<file path="src/rtl/sent_tx_pulse_engine.sv">
//------------------------------------------------------------------------------
// sent_tx_pulse_engine
//   SENT transmit pulse generator. Typed pulse commands (SYNC/DATA/PAUSE/CLEAR)
//   arrive over valid/ready into a one-entry holding register. The engine emits
//   tick-aligned pulses on data_pulse_o: LOW_TICKS ticks low, then high until
//   the pulse length L is reached. Commands queued during a pulse start on the
//   tick the previous pulse ends, so consecutive pulses have no gap.
//
//   Optional feature macro: SENT_TX_CONST_FRAME_EN
//     defined   : PAUSE stretches the frame to FRAME_TICKS (never below
//                 MIN_PAUSE); frame_ovf_o flags pauses that had to be clipped.
//     undefined : PAUSE is a fixed PAUSE_TICKS, frame_ovf_o is tied low.
//------------------------------------------------------------------------------
`timescale 1ns/1ps

module sent_tx_pulse_engine #(
   parameter int CNT_W       = 10,
   parameter int LOW_TICKS   = 5,
   parameter int SYNC_TICKS  = 56,
   parameter int NIB_OFFSET  = 12,
   parameter int PAUSE_TICKS = 20,
   parameter int FRAME_TICKS = 282,
   parameter int MIN_PAUSE   = 12
) (
   input  logic       clk_tx,
   input  logic       reset_tx,
   input  logic       ticks_i,
   input  logic       cmd_valid_i,
   input  logic [1:0] cmd_type_i,
   input  logic [3:0] cmd_nibble_i,
   output logic       cmd_ready_o,
   output logic       pulse_done_o,
   output logic       busy_o,
   output logic       frame_ovf_o,
   output logic       data_pulse_o
);

   typedef enum logic [1:0] {
      ST_IDLE = 2'd0,
      ST_LOW  = 2'd1,
      ST_HIGH = 2'd2
   } state_t;

   localparam logic [1:0] CMD_SYNC  = 2'd0;
   localparam logic [1:0] CMD_DATA  = 2'd1;
   localparam logic [1:0] CMD_PAUSE = 2'd2;
   localparam logic [1:0] CMD_CLEAR = 2'd3;

   localparam logic [CNT_W-1:0] LP_ONE     = CNT_W'(1);
   localparam logic [CNT_W-1:0] LP_LOW     = CNT_W'(LOW_TICKS);
   localparam logic [CNT_W-1:0] LP_MIN_LEN = CNT_W'(LOW_TICKS + 1);
   localparam logic [CNT_W-1:0] LP_SYNC    = CNT_W'(SYNC_TICKS);
   localparam logic [CNT_W-1:0] LP_NIB_OFF = CNT_W'(NIB_OFFSET);

   // state and registers
   state_t             r_state;
   state_t             w_state_nxt;
   logic               r_tick_q;
   logic [CNT_W-1:0]   r_tick_cnt;
   logic [CNT_W-1:0]   r_len;
   logic [1:0]         r_type;
   logic [CNT_W-1:0]   r_frame_acc;
   logic               r_out;
   logic               r_done;
   logic               r_pend_vld;
   logic [1:0]         r_pend_type;
   logic [3:0]         r_pend_nib;

   // combinational helpers
   logic               w_tick_rise;
   logic               w_accept;
   logic               w_pend_clear;
   logic               w_pend_pulse;
   logic               w_pulse_end;
   logic               w_start;
   logic [CNT_W:0]     w_sat_sum;
   logic [CNT_W-1:0]   w_acc_nxt;
   logic [CNT_W-1:0]   w_pause_len;
   logic [CNT_W-1:0]   w_raw_len;
   logic [CNT_W-1:0]   w_start_len;

   assign w_tick_rise  = ticks_i & ~r_tick_q;
   assign cmd_ready_o  = ~r_pend_vld & ~reset_tx;
   assign w_accept     = cmd_valid_i & cmd_ready_o;
   assign w_pend_clear = r_pend_vld & (r_pend_type == CMD_CLEAR);
   assign w_pend_pulse = r_pend_vld & (r_pend_type != CMD_CLEAR);
   assign w_pulse_end  = (r_state == ST_HIGH) & w_tick_rise & (r_tick_cnt == r_len);

   assign data_pulse_o = r_out;
   assign pulse_done_o = r_done;
   assign busy_o       = (r_state != ST_IDLE) | r_pend_vld;

   // Frame accumulator next value: pulses add their length (saturating), a
   // finished PAUSE restarts the frame, and a CLEAR overrides everything.
   assign w_sat_sum = {1'b0, r_frame_acc} + {1'b0, r_len};

   always_comb begin
      w_acc_nxt = r_frame_acc;
      if (w_pulse_end) begin
         if (r_type == CMD_PAUSE) begin
            w_acc_nxt = '0;
         end else if (w_sat_sum[CNT_W]) begin
            w_acc_nxt = '1;
         end else begin
            w_acc_nxt = w_sat_sum[CNT_W-1:0];
         end
      end
      if (w_pend_clear) begin
         w_acc_nxt = '0;
      end
   end

`ifdef SENT_TX_CONST_FRAME_EN
   localparam logic [CNT_W-1:0] LP_FRAME     = CNT_W'(FRAME_TICKS);
   localparam logic [CNT_W-1:0] LP_MIN_PAUSE = CNT_W'(MIN_PAUSE);

   logic [CNT_W:0]     w_pause_need;
   logic               w_pause_short;
   logic               r_ovf;

   // The pause fills whatever is left of the frame, measured with the length
   // of a pulse ending in this same cycle already included.
   assign w_pause_need  = {1'b0, w_acc_nxt} + {1'b0, LP_MIN_PAUSE};
   assign w_pause_short = w_pause_need > {1'b0, LP_FRAME};
   assign w_pause_len   = w_pause_short ? LP_MIN_PAUSE : (LP_FRAME - w_acc_nxt);

   // Overflow strobe coincides with the start of a clipped pause.
   always_ff @(posedge clk_tx or posedge reset_tx) begin
      if (reset_tx) begin
         r_ovf <= 1'b0;
      end else begin
         r_ovf <= w_start & (r_pend_type == CMD_PAUSE) & w_pause_short;
      end
   end

   assign frame_ovf_o = r_ovf;
`else
   localparam logic [CNT_W-1:0] LP_PAUSE = CNT_W'(PAUSE_TICKS);

   assign w_pause_len = LP_PAUSE;
   assign frame_ovf_o = 1'b0;
`endif

   // Length of the pending command, clamped so the high phase always exists.
   always_comb begin
      w_raw_len = LP_SYNC;
      case (r_pend_type)
         CMD_DATA:  w_raw_len = LP_NIB_OFF + {{(CNT_W-4){1'b0}}, r_pend_nib};
         CMD_PAUSE: w_raw_len = w_pause_len;
         default:   w_raw_len = LP_SYNC;
      endcase
      w_start_len = (w_raw_len <= LP_LOW) ? LP_MIN_LEN : w_raw_len;
   end

   // Next-state logic: pulses start on a tick edge, either from idle or
   // directly at the end of the previous pulse.
   always_comb begin
      w_state_nxt = r_state;
      w_start     = 1'b0;
      case (r_state)
         ST_IDLE: begin
            if (w_tick_rise & w_pend_pulse) begin
               w_start     = 1'b1;
               w_state_nxt = ST_LOW;
            end
         end
         ST_LOW: begin
            if (w_tick_rise && (r_tick_cnt == LP_LOW)) begin
               w_state_nxt = ST_HIGH;
            end
         end
         ST_HIGH: begin
            if (w_pulse_end) begin
               if (w_pend_pulse) begin
                  w_start     = 1'b1;
                  w_state_nxt = ST_LOW;
               end else begin
                  w_state_nxt = ST_IDLE;
               end
            end
         end
         default: w_state_nxt = ST_IDLE;
      endcase
   end

   // State register.
   always_ff @(posedge clk_tx or posedge reset_tx) begin
      if (reset_tx) begin
         r_state <= ST_IDLE;
      end else begin
         r_state <= w_state_nxt;
      end
   end

   // One-entry holding register; emptied when a pulse starts or a CLEAR is consumed.
   always_ff @(posedge clk_tx or posedge reset_tx) begin
      if (reset_tx) begin
         r_pend_vld  <= 1'b0;
         r_pend_type <= CMD_SYNC;
         r_pend_nib  <= 4'd0;
      end else if (w_accept) begin
         r_pend_vld  <= 1'b1;
         r_pend_type <= cmd_type_i;
         r_pend_nib  <= cmd_nibble_i;
      end else if (w_start | w_pend_clear) begin
         r_pend_vld  <= 1'b0;
      end
   end

   // Tick edge detector, tick counter, active pulse parameters and the line.
   always_ff @(posedge clk_tx or posedge reset_tx) begin
      if (reset_tx) begin
         r_tick_q    <= 1'b0;
         r_tick_cnt  <= '0;
         r_len       <= '0;
         r_type      <= CMD_SYNC;
         r_frame_acc <= '0;
         r_out       <= 1'b1;
         r_done      <= 1'b0;
      end else begin
         r_tick_q    <= ticks_i;
         r_frame_acc <= w_acc_nxt;
         r_done      <= w_pulse_end;
         if (w_start) begin
            r_tick_cnt <= LP_ONE;
            r_len      <= w_start_len;
            r_type     <= r_pend_type;
            r_out      <= 1'b0;
         end else if (w_tick_rise && (r_state != ST_IDLE)) begin
            r_tick_cnt <= r_tick_cnt + LP_ONE;
            if ((r_state == ST_LOW) && (r_tick_cnt == LP_LOW)) begin
               r_out <= 1'b1;
            end
            if (w_pulse_end) begin
               r_out <= 1'b1;
            end
         end
      end
   end

endmodule

</file>
<file path="config.mk">
export PLATFORM = asap7
export DESIGN_NAME = sent_tx_pulse_engine
export DESIGN_NICKNAME = d
export VERILOG_FILES = /design/src/rtl/sent_tx_pulse_engine.sv
export SDC_FILE = /design/constraint.sdc
export NUM_CORES = 1
export LEC_CHECK = 0
export BUFFER_PORTS_ARGS = -buffer_cell BUFx2_ASAP7_75t_R
export CORE_UTILIZATION = 50
export CORNER = BC
export CTS_CLUSTER_DIAMETER = 30
export CTS_CLUSTER_SIZE = 12
export DETAILED_ROUTE_END_ITERATION = 12
export GPL_TIMING_DRIVEN = 0
export MAX_ROUTING_LAYER = M5
export PLACE_DENSITY = 0.73
export REMOVE_ABC_BUFFERS = 1
export SYNTH_ARGS = -nofsm -noshare
export SYNTH_HDL_FRONTEND = slang
export SYNTH_SLANG_ARGS = --single-unit
</file>
<file path="constraint.sdc">
# times in ps, capacitances in fF
create_clock -name clk_tx -period 195 [get_ports clk_tx]
set_input_delay 19.5 -clock clk_tx [delete_from_list [all_inputs] [get_ports clk_tx]]
set_output_delay 19.5 -clock clk_tx [all_outputs]
set_load 10 [all_outputs]
</file>
==> impl_metrics.prom, run 1 <==
# TYPE chip_impl_metric gauge
chip_impl_info{name="status",value="finished with violations"} 1
chip_impl_metric{name="crit_required",unit="ps"} 221
chip_impl_metric{name="wire_length_of_the_first_global_routing_pass",unit="um"} 641
chip_impl_metric{name="critical_path.max_fanout",unit=""} 6
chip_impl_metric{name="clock-skew-final",unit="ps"} 3.89
chip_impl_metric{name="detailedPlacementHpwl",unit="um"} 249
chip_impl_metric{name="avgViaCountPerCell",unit=""} 5.81
chip_impl_metric{name="multi_input_comb_area",unit="um2"} 10.3
chip_impl_metric{name="ff_latch_area",unit="um2"} 10.6
chip_impl_info{name="critical_path.endpoint_type",value="flop"} 1
chip_impl_metric{name="leakagePower",unit="nW"} 15.0
chip_impl_metric{name="yosysWarningCount",unit=""} 1
chip_impl_metric{name="cts.path.max_buffers",unit=""} 2
chip_impl_info{name="grt_setup_unrepaired",value="yes"} 1
chip_impl_metric{name="synth-seq-area-share",unit="%"} 48.7
chip_impl_metric{name="vias_in_the_first_global_route",unit=""} 1447
chip_impl_metric{name="max_cap_violation_count",unit=""} 0
chip_impl_metric{name="synthesis.area",unit="um2"} 21.8
chip_impl_metric{name="synth_area_per_cell",unit="um2"} 0.158
chip_impl_info{name="ys_dominant_reg_cell",value="DFFASRHQNx1_ASAP7_75t_R"} 1
chip_impl_info{name="cp_cell_sequence",value="AND2x4 -> OR5x2 -> OR3x1 -> XOR2x2 -> AND2x2"} 1
chip_impl_metric{name="detail_route.first_pass.iterations",unit=""} 4
chip_impl_info{name="synth_top_area_cell",value="DFFASRHQNx1_ASAP7_75t_R"} 1
chip_impl_metric{name="synth_top_area_share",unit="%"} 48.7
chip_impl_metric{name="first_drt_iteration_drcs",unit=""} 24
chip_impl_info{name="cp_slowest_cell",value="DFFASRHQNx1_ASAP7_75t_R"} 1
chip_impl_metric{name="drive_gt1_share",unit="%"} 40.6
chip_impl_metric{name="report.final.slew_viol_count",unit=""} 0
chip_impl_info{name="layout_common_cells",value="DFFASRHQNx1_ASAP7_75t_R (28), TIEHIx1_ASAP7_75t_R (28), BUFx2_ASAP7_75t_R (26)"} 1
chip_impl_metric{name="die_y",unit="um"} 8.60
chip_impl_metric{name="antenna_cells",unit=""} 0
chip_impl_metric{name="finish.net_count",unit=""} 213
chip_impl_metric{name="design.die.area",unit="um2"} 74.0
chip_impl_metric{name="setup_viol",unit=""} 5
chip_impl_metric{name="synthXorXnorAreaFrac",unit="%"} 8.16
chip_impl_metric{name="drcViolationCount",unit=""} 0
chip_impl_metric{name="powerDensity",unit="mW/mm2"} 36700
chip_impl_info{name="timing.critical_path.from_type",value="flop"} 1
chip_impl_metric{name="totalWireLength",unit="um"} 374
chip_impl_metric{name="detailroute.wirelength.m4",unit="um"} 18
chip_impl_metric{name="period_needed",unit="ps"} 199
chip_impl_metric{name="yosys_register_bits",unit=""} 28
chip_impl_metric{name="finalPower",unit="W"} 0.00102
chip_impl_metric{name="m3WireLength",unit="um"} 207
chip_impl_metric{name="synthesis.instances",unit=""} 138
chip_impl_metric{name="place.port_buffers",unit=""} 13
chip_impl_metric{name="synth_compound_gate_area_share",unit="%"} 18.1
chip_impl_info{name="cts_tree",value="done"} 1
chip_impl_metric{name="chipWidth",unit="um"} 8.60
chip_impl_metric{name="cts_buffers",unit=""} 3
chip_impl_metric{name="synth.distinct_cells",unit=""} 29
chip_impl_metric{name="clock_sinks",unit=""} 28
chip_impl_metric{name="place_congestion",unit=""} 0.508
chip_impl_metric{name="worst_skew_pair.late_latency",unit="ps"} 38
chip_impl_info{name="type_of_the_setup_path_with_the_least_slack",value="flop to flop"} 1
chip_impl_metric{name="wire_per_inst",unit="um"} 1.50
chip_impl_metric{name="hold_viol_final",unit=""} 0
chip_impl_metric{name="floorplan.core_area",unit="um2"} 42.3
chip_impl_metric{name="cts.clk_slew.worst_paths",unit="ps"} 34
chip_impl_metric{name="initial_utilization",unit="%"} 51.5
chip_impl_metric{name="signal_arrival_time_at_the_worst_endpoint",unit="ps"} 225
chip_impl_metric{name="detail-route-antenna-nets",unit=""} 0
chip_impl_metric{name="synth-adder-area-share",unit="%"} 0
chip_impl_metric{name="syn_to_final_growth",unit="%"} 27.1
chip_impl_metric{name="cts_max_level",unit=""} 1
chip_impl_info{name="failed_checks",value="negative setup slack"} 1
chip_impl_info{name="synth.area.top_cells",value="DFFASRHQNx1_ASAP7_75t_R (49%), NAND2x1_ASAP7_75t_R (4.4%), XNOR2x2_ASAP7_75t_R (4.4%)"} 1
chip_impl_metric{name="fmaxAchievable",unit="GHz"} 5.03
chip_impl_info{name="synth_comb_area_leader",value="simple AND/OR/NAND/NOR gates"} 1
chip_impl_metric{name="final_worst_path_setup_slack",unit="ps"} -3.98
chip_impl_metric{name="async_flop_share",unit="%"} 100
chip_impl_metric{name="grt_util_all_layers",unit="%"} 8.40
chip_impl_metric{name="simple_gate_fraction_of_synth_area",unit="%"} 19.5
chip_impl_metric{name="final_core_utilization",unit="%"} 65.4
chip_impl_metric{name="critPathMaxStageDelay",unit="ps"} 50
chip_impl_info{name="ctsRootBufferMaster",value="BUFx2_ASAP7_75t_R"} 1
chip_impl_metric{name="fin_crit_sh",unit="%"} 102
chip_impl_metric{name="max-vdd-ir-drop",unit="mV"} 6.24
chip_impl_metric{name="top_level_ports",unit=""} 15
chip_impl_metric{name="worst_slew_pin_slew",unit="ps"} 95.5
chip_impl_metric{name="rows",unit=""} 24
chip_impl_metric{name="globalRoute.totalOverflow",unit=""} 0
chip_impl_metric{name="grt_start_max_net_pins",unit=""} 30
chip_impl_info{name="hold_path.class",value="input pin to flop"} 1
chip_impl_metric{name="slew_headroom",unit="%"} 70.1
chip_impl_metric{name="detail_route.wirelength.m2",unit="um"} 137
chip_impl_metric{name="fillerInstances",unit=""} 218
chip_impl_metric{name="vias",unit=""} 1452
[registers in the layout, summed over array words and instances, names as in the netlist]
register and flops:
data_pulse_o 1, pulse_done_o 1, r_len 6, r_pend_nib 4, r_pend_type 2, r_pend_vld 1, r_state 2, r_tick_cnt 10
r_tick_q 1
[per-layer routing]
layer,GRT usage [%],share of wire [%],vias up
M7,-,0,-
M6,-,0,0
M5,1.95,2.7,0
M4,1.59,4.8,11
M3,14.1,55,49
M2,13.5,37,822
M1,-,-,570
[worst paths after layout]
| path | start | endpoint | slack (ps) | cells past startpoint |
|---|---|---|---|---|
| worst max-delay path | r_state[1]$_DFFE_PP0P_ | r_tick_cnt[9]$_DFFE_PP0P_ | -4 | 5 |
| worst min-delay path | cmd_type_i[0] | r_pend_type[0]$_DFFE_PP0P_ | 5 | 3 |
| worst max register to register | r_state[1]$_DFFE_PP0P_ | r_tick_cnt[9]$_DFFE_PP0P_ | -4 | 5 |
| worst min register to register | r_len[2]$_DFFE_PP0P_ | r_len[2]$_DFFE_PP0P_ | 42 | 1 |
| max in group asynchronous | reset_tx | data_pulse_o$_DFFE_PP1P_ | 142 | 3 |
| min in group asynchronous | reset_tx | r_pend_nib[3]$_DFFE_PP0P_ | 5 | 3 |
[power breakdown]
group	switching [W]	internal, W	total [W]	leakage, nW
registers	0.0000927	0.000330	0.000423	3.29
logic	0.000213	0.000274	0.000487	11.5
clock network	0.0000628	0.0000443	0.000107	0.283
[through the flow]
step / cell area (um2) / setup slack [ps] / hold slack [ps] / std cells / setup TNS, ps
after floorplan: 22.4 / -47.5 / 9.53 / 160 / -544
after global placement: 24.8 / -66.3 / 24.7 / 221 / -899
after detailed placement: 24.8 / -68.4 / 24.7 / 221 / -948
after CTS: 27.4 / -5.30 / 4.63 / 246 / -21.3
after global routing: 27.7 / -7.84 / 3.51 / 250 / -57.7
final: 27.7 / -3.98 / 4.71 / 250 / -12.2
[cell usage after synthesis, types with 2 or more instances]
cell type / instances
AO21x1_ASAP7_75t_R: 5
BUFx2_ASAP7_75t_R: 2
AOI21x1_ASAP7_75t_R: 8
OA21x2_ASAP7_75t_R: 8
AND3x1_ASAP7_75t_R: 8
BUFx6f_ASAP7_75t_R: 2
OR4x1_ASAP7_75t_R: 2
OR3x1_ASAP7_75t_R: 6
XOR2x2_ASAP7_75t_R: 4
AND2x2_ASAP7_75t_R: 8
AND5x1_ASAP7_75t_R: 2
NAND2x1_ASAP7_75t_R: 11
OA211x2_ASAP7_75t_R: 6
OAI21x1_ASAP7_75t_R: 6
DFFASRHQNx1_ASAP7_75t_R: 28
XNOR2x2_ASAP7_75t_R: 6
INVx1_ASAP7_75t_R: 13
AND4x1_ASAP7_75t_R: 2
[kinds of logic (layout without fill, tap and decap cells)]
group           count (synthesis)  in the layout
xor+xnor                       11             11
compound gates                 35             35
other cells                     2             29
flops                          28             28
simple gates                   44             44
buf+inv                        18             55
[repair_timing]
action                     in CTS  in global routing
pin swaps                       9                  7
setup buffers                  12                  3
hold endpoints to repair        8                 13
resized for setup               5                  1
hold buffers                    9                  1
setup endpoints to repair      19                 18
[cell type report]
cell class	count	share of cell area, %
Tie cell	29	4.58
Sequential cell	28	38.3
Multi-Input combinational cell	90	37.3
Timing Repair Buffer	38	11.2
Clock buffer	4	1.42
Inverter	13	2.11
Tap cell	48	5.05
[critical path, delay by kind of cell (launching register included)]
kind / cells / cell delay [ps]
simple gates: 4 / 109
flops: 1 / 50
xor+xnor: 1 / 25
Note: power is estimated with default switching activity, not from simulation.
==> run 2: changes to the inputs <==
--- a/config.mk
+++ b/config.mk
@@ -6,14 +6,13 @@
 export NUM_CORES = 1
 export LEC_CHECK = 0
 export BUFFER_PORTS_ARGS = -buffer_cell BUFx2_ASAP7_75t_R
-export CORE_UTILIZATION = 50
+export CORE_UTILIZATION = 30
 export CORNER = BC
 export CTS_CLUSTER_DIAMETER = 30
 export CTS_CLUSTER_SIZE = 12
 export DETAILED_ROUTE_END_ITERATION = 12
 export GPL_TIMING_DRIVEN = 0
 export MAX_ROUTING_LAYER = M5
-export PLACE_DENSITY = 0.73
 export REMOVE_ABC_BUFFERS = 1
 export SYNTH_ARGS = -nofsm -noshare
 export SYNTH_HDL_FRONTEND = slang
==> impl_metrics.prom, run 2 (synthesis gave the netlist of run 1 again) <==
# TYPE chip_impl_metric gauge
chip_impl_info{name="cp_slowest_cell",value="DFFASRHQNx1_ASAP7_75t_R"} 1
chip_impl_info{name="critical_path.endpoint_type",value="flop"} 1
chip_impl_metric{name="rows",unit=""} 31
chip_impl_metric{name="globalRoute.totalOverflow",unit=""} 0
chip_impl_metric{name="clock-skew-final",unit="ps"} 4.39
chip_impl_metric{name="slew_headroom",unit="%"} 71.2
chip_impl_metric{name="place_congestion",unit=""} 0.542
chip_impl_metric{name="grt.m4_usage",unit="%"} 1.58
chip_impl_metric{name="avgViaCountPerCell",unit=""} 5.50
chip_impl_metric{name="powerDensity",unit="mW/mm2"} 34900
chip_impl_metric{name="grt_start_max_net_pins",unit=""} 30
chip_impl_info{name="holdPathEnd",value="r_pend_nib[2]$_DFFE_PP0P_"} 1
chip_impl_info{name="reg2reg_from",value="r_state[0]$_DFFE_PP0P_"} 1
chip_impl_info{name="biggestRegsByFlops",value="r_tick_cnt: 10 flops, r_len: 6 flops, r_pend_nib: 4 flops"} 1
chip_impl_metric{name="setup_viol",unit=""} 10
chip_impl_metric{name="vias",unit=""} 1436
chip_impl_metric{name="design.die.area",unit="um2"} 111
chip_impl_info{name="status",value="finished with violations"} 1
chip_impl_info{name="grt_setup_unrepaired",value="yes"} 1
chip_impl_info{name="type_of_the_setup_path_with_the_least_slack",value="flop to flop"} 1
chip_impl_metric{name="final_worst_path_setup_slack",unit="ps"} -6.72
chip_impl_metric{name="die_y",unit="um"} 10.5
chip_impl_info{name="holdCritStartpoint",value="cmd_nibble_i[2]"} 1
chip_impl_metric{name="report.final.slew_viol_count",unit=""} 0
chip_impl_metric{name="cts.clk_slew.worst_paths",unit="ps"} 33
chip_impl_metric{name="leakagePower",unit="nW"} 15.0
chip_impl_info{name="layout_common_cells",value="DFFASRHQNx1_ASAP7_75t_R (28), TIEHIx1_ASAP7_75t_R (28), BUFx2_ASAP7_75t_R (26)"} 1
chip_impl_metric{name="syn_to_final_growth",unit="%"} 27.9
chip_impl_info{name="largest_register",value="r_tick_cnt"} 1
chip_impl_metric{name="initial_utilization",unit="%"} 30.7
chip_impl_metric{name="finalPower",unit="W"} 0.000974
chip_impl_metric{name="antenna_cells",unit=""} 0
chip_impl_metric{name="place.port_buffers",unit=""} 13
chip_impl_metric{name="fmaxAchievable",unit="GHz"} 4.96
chip_impl_metric{name="hold_viol_final",unit=""} 0
chip_impl_metric{name="chipWidth",unit="um"} 10.5
chip_impl_metric{name="top_level_ports",unit=""} 15
chip_impl_metric{name="max-vdd-ir-drop",unit="mV"} 5.59
chip_impl_info{name="hold_path.class",value="input pin to flop"} 1
chip_impl_metric{name="floorplan.core_area",unit="um2"} 71.0
chip_impl_metric{name="largest_register_ff_count",unit=""} 10
chip_impl_metric{name="detailedPlacementHpwl",unit="um"} 240
chip_impl_info{name="r2r-end",value="r_tick_cnt[9]$_DFFE_PP0P_"} 1
chip_impl_metric{name="detail_route.first_pass.iterations",unit=""} 4
chip_impl_metric{name="cts_buffers",unit=""} 3
chip_impl_metric{name="wire_length_of_the_first_global_routing_pass",unit="um"} 597
chip_impl_metric{name="timing.critical_path.depth",unit=""} 5
chip_impl_metric{name="globalRoutem3Util",unit="%"} 8.48
chip_impl_metric{name="rrSetupSlack",unit="ps"} -7
chip_impl_metric{name="detail-route-antenna-nets",unit=""} 0
chip_impl_metric{name="period_needed",unit="ps"} 202
chip_impl_metric{name="worst_slew_pin_slew",unit="ps"} 92.3
chip_impl_info{name="cp_cell_sequence",value="AND2x2 -> OR5x2 -> OR3x1 -> XOR2x2 -> AND2x2"} 1
chip_impl_info{name="worst_path_most_repeated_cell",value="AND2x2_ASAP7_75t_R"} 1
chip_impl_metric{name="cts_max_level",unit=""} 1
chip_impl_metric{name="grt_util_all_layers",unit="%"} 5.32
chip_impl_metric{name="crit_required",unit="ps"} 221
chip_impl_metric{name="reg2reg_depth",unit=""} 5
chip_impl_metric{name="critPathMaxStageDelay",unit="ps"} 52
chip_impl_metric{name="wire_per_inst",unit="um"} 1.36
chip_impl_metric{name="finish.net_count",unit=""} 211
chip_impl_metric{name="crit_buf_inv",unit=""} 0
chip_impl_metric{name="totalWireLength",unit="um"} 354
chip_impl_metric{name="drive_gt1_share",unit="%"} 39.7
chip_impl_info{name="cts_tree",value="done"} 1
chip_impl_metric{name="max_cap_violation_count",unit=""} 0
chip_impl_metric{name="signal_arrival_time_at_the_worst_endpoint",unit="ps"} 228
chip_impl_metric{name="grtUsagem2",unit="%"} 9.02
chip_impl_info{name="critical-path-top-delay-family",value="simple AND/OR/NAND/NOR gates"} 1
chip_impl_metric{name="vias_in_the_first_global_route",unit=""} 1333
chip_impl_metric{name="clock_sinks",unit=""} 28
chip_impl_metric{name="number_of_stages_on_the_worst_hold_path",unit=""} 3
chip_impl_info{name="failed_checks",value="negative setup slack"} 1
chip_impl_info{name="globalRoute.busiestLayer",value="M2"} 1
chip_impl_metric{name="worst_skew_pair.late_latency",unit="ps"} 38
chip_impl_metric{name="fin_crit_sh",unit="%"} 103
chip_impl_metric{name="cts.path.max_buffers",unit=""} 2
chip_impl_metric{name="whs",unit="ps"} 4.84
chip_impl_metric{name="drcViolationCount",unit=""} 0
chip_impl_info{name="ctsRootBufferMaster",value="BUFx2_ASAP7_75t_R"} 1
chip_impl_info{name="timing.critical_path.from_type",value="flop"} 1
chip_impl_metric{name="critical_path.max_fanout",unit=""} 5
chip_impl_metric{name="first_drt_iteration_drcs",unit=""} 27
-- run 2: changes by cell type in the layout (fill, tap and decap cells not counted), sizes merged --
cell,before,now
BUF,42,39
-- run 2: where the power goes --
| group | internal (W) | leakage (nW) | switching [W] | total, W |
|---|---|---|---|---|
| sequential | 0.000330 | 3.29 | 0.0000977 | 0.000428 |
| clock | 0.0000213 | 0.130 | 0.0000621 | 0.0000834 |
| combinational | 0.000264 | 11.6 | 0.000198 | 0.000462 |
| total | 0.000615 | 15.0 | 0.000358 | 0.000974 |
-- run 2: area by class of cell --
type | instances | area, um2
clock buffers | 3 | 0.219
fillers | 367 | 43.1
inverters | 13 | 0.583
multi-input cells | 90 | 10.3
flip-flops and latches | 28 | 10.6
well taps | 62 | 1.81
tie cells | 29 | 1.27
repair buffers | 36 | 3.05
-- run 2: repair_timing --
item / CTS / global route
gates resized for setup: 3 / 3
hold buffers: 10 / 0
pin swaps: 10 / 7
hold endpoints to repair: 35 / 0
endpoints found under the setup margin: 20 / 19
setup buffers: 9 / 4
-- run 2: per-layer routing --
metal / share of wire, % / wire (um)
M7: 0 / 0
M6: 0 / 0
M5: 2.0 / 7
M4: 6.8 / 24
M3: 51 / 179
M2: 41 / 144
-- run 2: worst register-to-register path, stage by stage, from the launching register on --
cell	delay [ps]
DFFASRHQNx1_ASAP7_75t_R	52
AND2x2_ASAP7_75t_R	24
OR5x2_ASAP7_75t_R	47
OR3x1_ASAP7_75t_R	27
XOR2x2_ASAP7_75t_R	26
AND2x2_ASAP7_75t_R	14
-- run 2: how the worst max path moves through the flow --
stage | startpoint | end | slack [ps]
finish | r_state[0]$_DFFE_PP0P_ | r_tick_cnt[9]$_DFFE_PP0P_ | -7
global route | r_tick_cnt[3]$_DFFE_PP0P_ | r_tick_cnt[9]$_DFFE_PP0P_ | -10
CTS | r_tick_cnt[3]$_DFFE_PP0P_ | r_len[1]$_DFFE_PP0P_ | -12
detailed placement | r_tick_cnt[4]$_DFFE_PP0P_ | r_tick_cnt[7]$_DFFE_PP0P_ | -70
global placement | r_tick_cnt[4]$_DFFE_PP0P_ | r_tick_cnt[7]$_DFFE_PP0P_ | -69
floorplan | r_tick_cnt[4]$_DFFE_PP0P_ | r_tick_cnt[7]$_DFFE_PP0P_ | -48
-- run 2: per-stage QoR --
stage	setup TNS, ps	utilization [%]	instances	worst slack (ps)	area [um2]
floorplan	-544	-	160	-47.5	22.4
global placement	-973	35.5	235	-69.0	25.2
detailed placement	-989	35.5	235	-69.7	25.2
CTS	-90.1	38.4	257	-12.3	27.2
global route	-92.3	39.3	261	-10.0	27.9
finish	-44.8	39.3	261	-6.72	27.9
==> run 3: changes to the inputs <==
--- a/config.mk
+++ b/config.mk
@@ -5,7 +5,8 @@
 export SDC_FILE = /design/constraint.sdc
 export NUM_CORES = 1
 export LEC_CHECK = 0
-export BUFFER_PORTS_ARGS = -buffer_cell BUFx2_ASAP7_75t_R
+export BUFFER_PORTS_ARGS = -buffer_cell BUFx3_ASAP7_75t_R
+export CAP_MARGIN = 30
 export CORE_UTILIZATION = 30
 export CORNER = BC
 export CTS_CLUSTER_DIAMETER = 30
==> impl_metrics.prom, run 3 (synthesis gave the netlist of run 1 again) <==
# TYPE chip_impl_metric gauge
chip_impl_info{name="status",value="finished with violations"} 1
chip_impl_info{name="failed_checks",value="negative setup slack"} 1
chip_impl_metric{name="grt_util_all_layers",unit="%"} 5.42
chip_impl_info{name="critical_path.endpoint_type",value="flop"} 1
chip_impl_info{name="critical-path-top-delay-family",value="flip-flops"} 1
chip_impl_metric{name="rows",unit=""} 31
chip_impl_metric{name="drcViolationCount",unit=""} 0
chip_impl_metric{name="cts_max_level",unit=""} 1
chip_impl_metric{name="critical_path.max_fanout",unit=""} 7
chip_impl_info{name="holdCritStartpoint",value="cmd_nibble_i[2]"} 1
chip_impl_metric{name="crit_required",unit="ps"} 220
chip_impl_metric{name="clock_sinks",unit=""} 28
chip_impl_metric{name="worst_slew_pin_slew",unit="ps"} 91.0
chip_impl_metric{name="grt_start_max_net_pins",unit=""} 30
chip_impl_metric{name="detail-route-antenna-nets",unit=""} 0
chip_impl_info{name="holdPathEnd",value="r_pend_nib[2]$_DFFE_PP0P_"} 1
chip_impl_info{name="hold_path.class",value="input pin to flop"} 1
chip_impl_metric{name="die_y",unit="um"} 10.5
chip_impl_info{name="cts_tree",value="done"} 1
chip_impl_info{name="largest_register",value="r_tick_cnt"} 1
chip_impl_metric{name="top_level_ports",unit=""} 15
chip_impl_metric{name="vias_in_the_first_global_route",unit=""} 1318
chip_impl_metric{name="wire_length_of_the_first_global_routing_pass",unit="um"} 600
chip_impl_metric{name="post-route-cell-area",unit="um2"} 28.1
chip_impl_metric{name="cts.path.max_buffers",unit=""} 2
chip_impl_metric{name="critPathMaxStageDelay",unit="ps"} 56
chip_impl_metric{name="first_drt_iteration_drcs",unit=""} 32
chip_impl_info{name="cp_slowest_cell",value="DFFASRHQNx1_ASAP7_75t_R"} 1
chip_impl_metric{name="fmaxAchievable",unit="GHz"} 4.88
chip_impl_metric{name="detail_route.first_pass.iterations",unit=""} 3
chip_impl_metric{name="rrSetupSlack",unit="ps"} -10
chip_impl_metric{name="avgViaCountPerCell",unit=""} 5.37
chip_impl_metric{name="initial_utilization",unit="%"} 30.7
chip_impl_metric{name="worst_skew_pair.late_latency",unit="ps"} 38
chip_impl_info{name="type_of_the_setup_path_with_the_least_slack",value="flop to flop"} 1
chip_impl_metric{name="syn_to_final_growth",unit="%"} 28.8
chip_impl_metric{name="cts.clk_slew.worst_paths",unit="ps"} 34
chip_impl_metric{name="cts_buffers",unit=""} 3
chip_impl_metric{name="report.final.slew_viol_count",unit=""} 0
chip_impl_metric{name="placed_cell_area",unit="um2"} 25.4
chip_impl_metric{name="globalRoute.totalOverflow",unit=""} 0
chip_impl_metric{name="design.die.area",unit="um2"} 111
chip_impl_info{name="grt_setup_unrepaired",value="yes"} 1
chip_impl_metric{name="fillerInstances",unit=""} 358
chip_impl_metric{name="chipWidth",unit="um"} 10.5
chip_impl_metric{name="place_congestion",unit=""} 0.544
chip_impl_metric{name="final_worst_path_setup_slack",unit="ps"} -9.87
chip_impl_info{name="worst_path_most_repeated_cell",value="AND5x2_ASAP7_75t_R"} 1
chip_impl_info{name="r2r-end",value="r_len[1]$_DFFE_PP0P_"} 1
chip_impl_metric{name="timing.critical_path.depth",unit=""} 6
chip_impl_metric{name="max-vdd-ir-drop",unit="mV"} 5.73
chip_impl_metric{name="totalWireLength",unit="um"} 354
chip_impl_metric{name="final_core_utilization",unit="%"} 39.6
chip_impl_metric{name="period_needed",unit="ps"} 205
chip_impl_metric{name="clock-skew-final",unit="ps"} 3.53
chip_impl_metric{name="floorplan.core_area",unit="um2"} 71.0
chip_impl_metric{name="largest_register_ff_count",unit=""} 10
chip_impl_metric{name="antenna_cells",unit=""} 0
chip_impl_metric{name="max_cap_violation_count",unit=""} 0
chip_impl_metric{name="hold_viol_final",unit=""} 0
chip_impl_metric{name="placedCellCount",unit=""} 235
chip_impl_info{name="layout_common_cells",value="DFFASRHQNx1_ASAP7_75t_R (28), TIEHIx1_ASAP7_75t_R (28), BUFx3_ASAP7_75t_R (23)"} 1
chip_impl_metric{name="crit_buf_inv",unit=""} 1
chip_impl_info{name="reg2reg_from",value="r_tick_cnt[3]$_DFFE_PP0P_"} 1
chip_impl_metric{name="finish.net_count",unit=""} 211
chip_impl_metric{name="number_of_stages_on_the_worst_hold_path",unit=""} 3
chip_impl_info{name="startpoint",value="r_tick_cnt[3]$_DFFE_PP0P_"} 1
chip_impl_info{name="ctsRootBufferMaster",value="BUFx2_ASAP7_75t_R"} 1
chip_impl_metric{name="fin_crit_sh",unit="%"} 105
chip_impl_metric{name="place.port_buffers",unit=""} 13
chip_impl_metric{name="vias",unit=""} 1406
chip_impl_info{name="biggestRegsByFlops",value="r_tick_cnt: 10 flops, r_len: 6 flops, r_pend_nib: 4 flops"} 1
chip_impl_metric{name="drive_gt1_share",unit="%"} 40.0
chip_impl_metric{name="layoutNonFillerInstCount",unit=""} 262
chip_impl_metric{name="slew_headroom",unit="%"} 71.6
chip_impl_metric{name="detailedPlacementHpwl",unit="um"} 243
chip_impl_metric{name="powerDensity",unit="mW/mm2"} 36200
chip_impl_metric{name="signal_arrival_time_at_the_worst_endpoint",unit="ps"} 230
chip_impl_info{name="cp_cell_sequence",value="XNOR2x2 -> AND5x2 -> AND5x2 -> OAI21x1 -> BUFx3 -> AOI21x1"} 1
chip_impl_metric{name="setup_viol",unit=""} 15
chip_impl_metric{name="leakagePower",unit="nW"} 15.1
chip_impl_metric{name="reg2reg_depth",unit=""} 6
chip_impl_metric{name="wire_per_inst",unit="um"} 1.35
chip_impl_info{name="timing.critical_path.from_type",value="flop"} 1
## run 3: changes by cell type in the layout (fill, tap and decap cells not counted)
cell / change
BUFx8_ASAP7_75t_R: +1
AND3x2_ASAP7_75t_R: +1
BUFx6f_ASAP7_75t_R: -1
BUFx3_ASAP7_75t_R: +14
AND3x4_ASAP7_75t_R: -1
BUFx2_ASAP7_75t_R: -13
## run 3: area by class of cell
| cell class | instances | area [um2] | share of cell area (%) |
|---|---|---|---|
| Clock buffer | 4 | 0.394 | 1.40 |
| Timing Repair Buffer | 36 | 3.18 | 11.3 |
| Tap cell | 62 | 1.81 | 6.44 |
| Sequential cell | 28 | 10.6 | 37.8 |
| Tie cell | 29 | 1.27 | 4.52 |
| Multi-Input combinational cell | 90 | 10.2 | 36.4 |
| Inverter | 13 | 0.583 | 2.08 |
## run 3: how the worst max path moves through the flow
stage	slack, ps	end
3_3_place_gp	-69	r_tick_cnt[7]$_DFFE_PP0P_
4_1_cts	-12	r_len[2]$_DFFE_PP0P_
5_1_grt	-14	r_len[2]$_DFFE_PP0P_
2_1_floorplan	-48	r_tick_cnt[7]$_DFFE_PP0P_
3_5_place_dp	-70	r_tick_cnt[7]$_DFFE_PP0P_
6_report	-10	r_len[1]$_DFFE_PP0P_
## run 3: power breakdown
group / switching, W / total, W / internal [W]
registers: 0.0000940 / 0.000424 / 0.000330
clock network: 0.0000648 / 0.000109 / 0.0000444
logic: 0.000205 / 0.000483 / 0.000278
total: 0.000364 / 0.00102 / 0.000652
## run 3: worst register-to-register path, delay by kind of cell, from the launching register on
kind	cells	stage delay [ps]
flip-flops	1	56
AND/OR/NAND/NOR	2	56
AO/OA/AOI/OAI	2	30
XOR/XNOR	1	27
buffers and inverters	1	25
## run 3: what timing repair did
action                                 in CTS  in global routing
setup endpoints to repair                  19                 20
pin swaps                                   7                  8
setup buffers                               9                  4
hold buffers                                9                  1
endpoints found under the hold margin       8                 27
gates resized for setup                     3                  3
cloned                                      0                  0
## run 3: routing by layer
metal | part of all wire (%) | wire (um) | global-route usage [%] | up-vias
M7 | 0 | 0 | - | -
M6 | 0 | 0 | - | 0
M5 | 2.5 | 9 | 1.19 | 0
M4 | 4.8 | 17 | 1.03 | 11
M3 | 51 | 181 | 8.42 | 42
M2 | 42 | 147 | 9.58 | 788
M1 | - | - | - | 565
## run 3: through the flow
step / hold slack (ps) / power (W) / TNS (ps) / setup WS, ps
finish: 2.99 / 0.00102 / -100 / -9.87
global route: 1.47 / 0.00105 / -165 / -13.9
CTS: 2.23 / 0.000996 / -123 / -11.6
detailed placement: 23.4 / 0.000861 / -982 / -69.7
global placement: 23.2 / 0.000857 / -964 / -69.0
floorplan: 9.53 / 0.000806 / -544 / -47.5
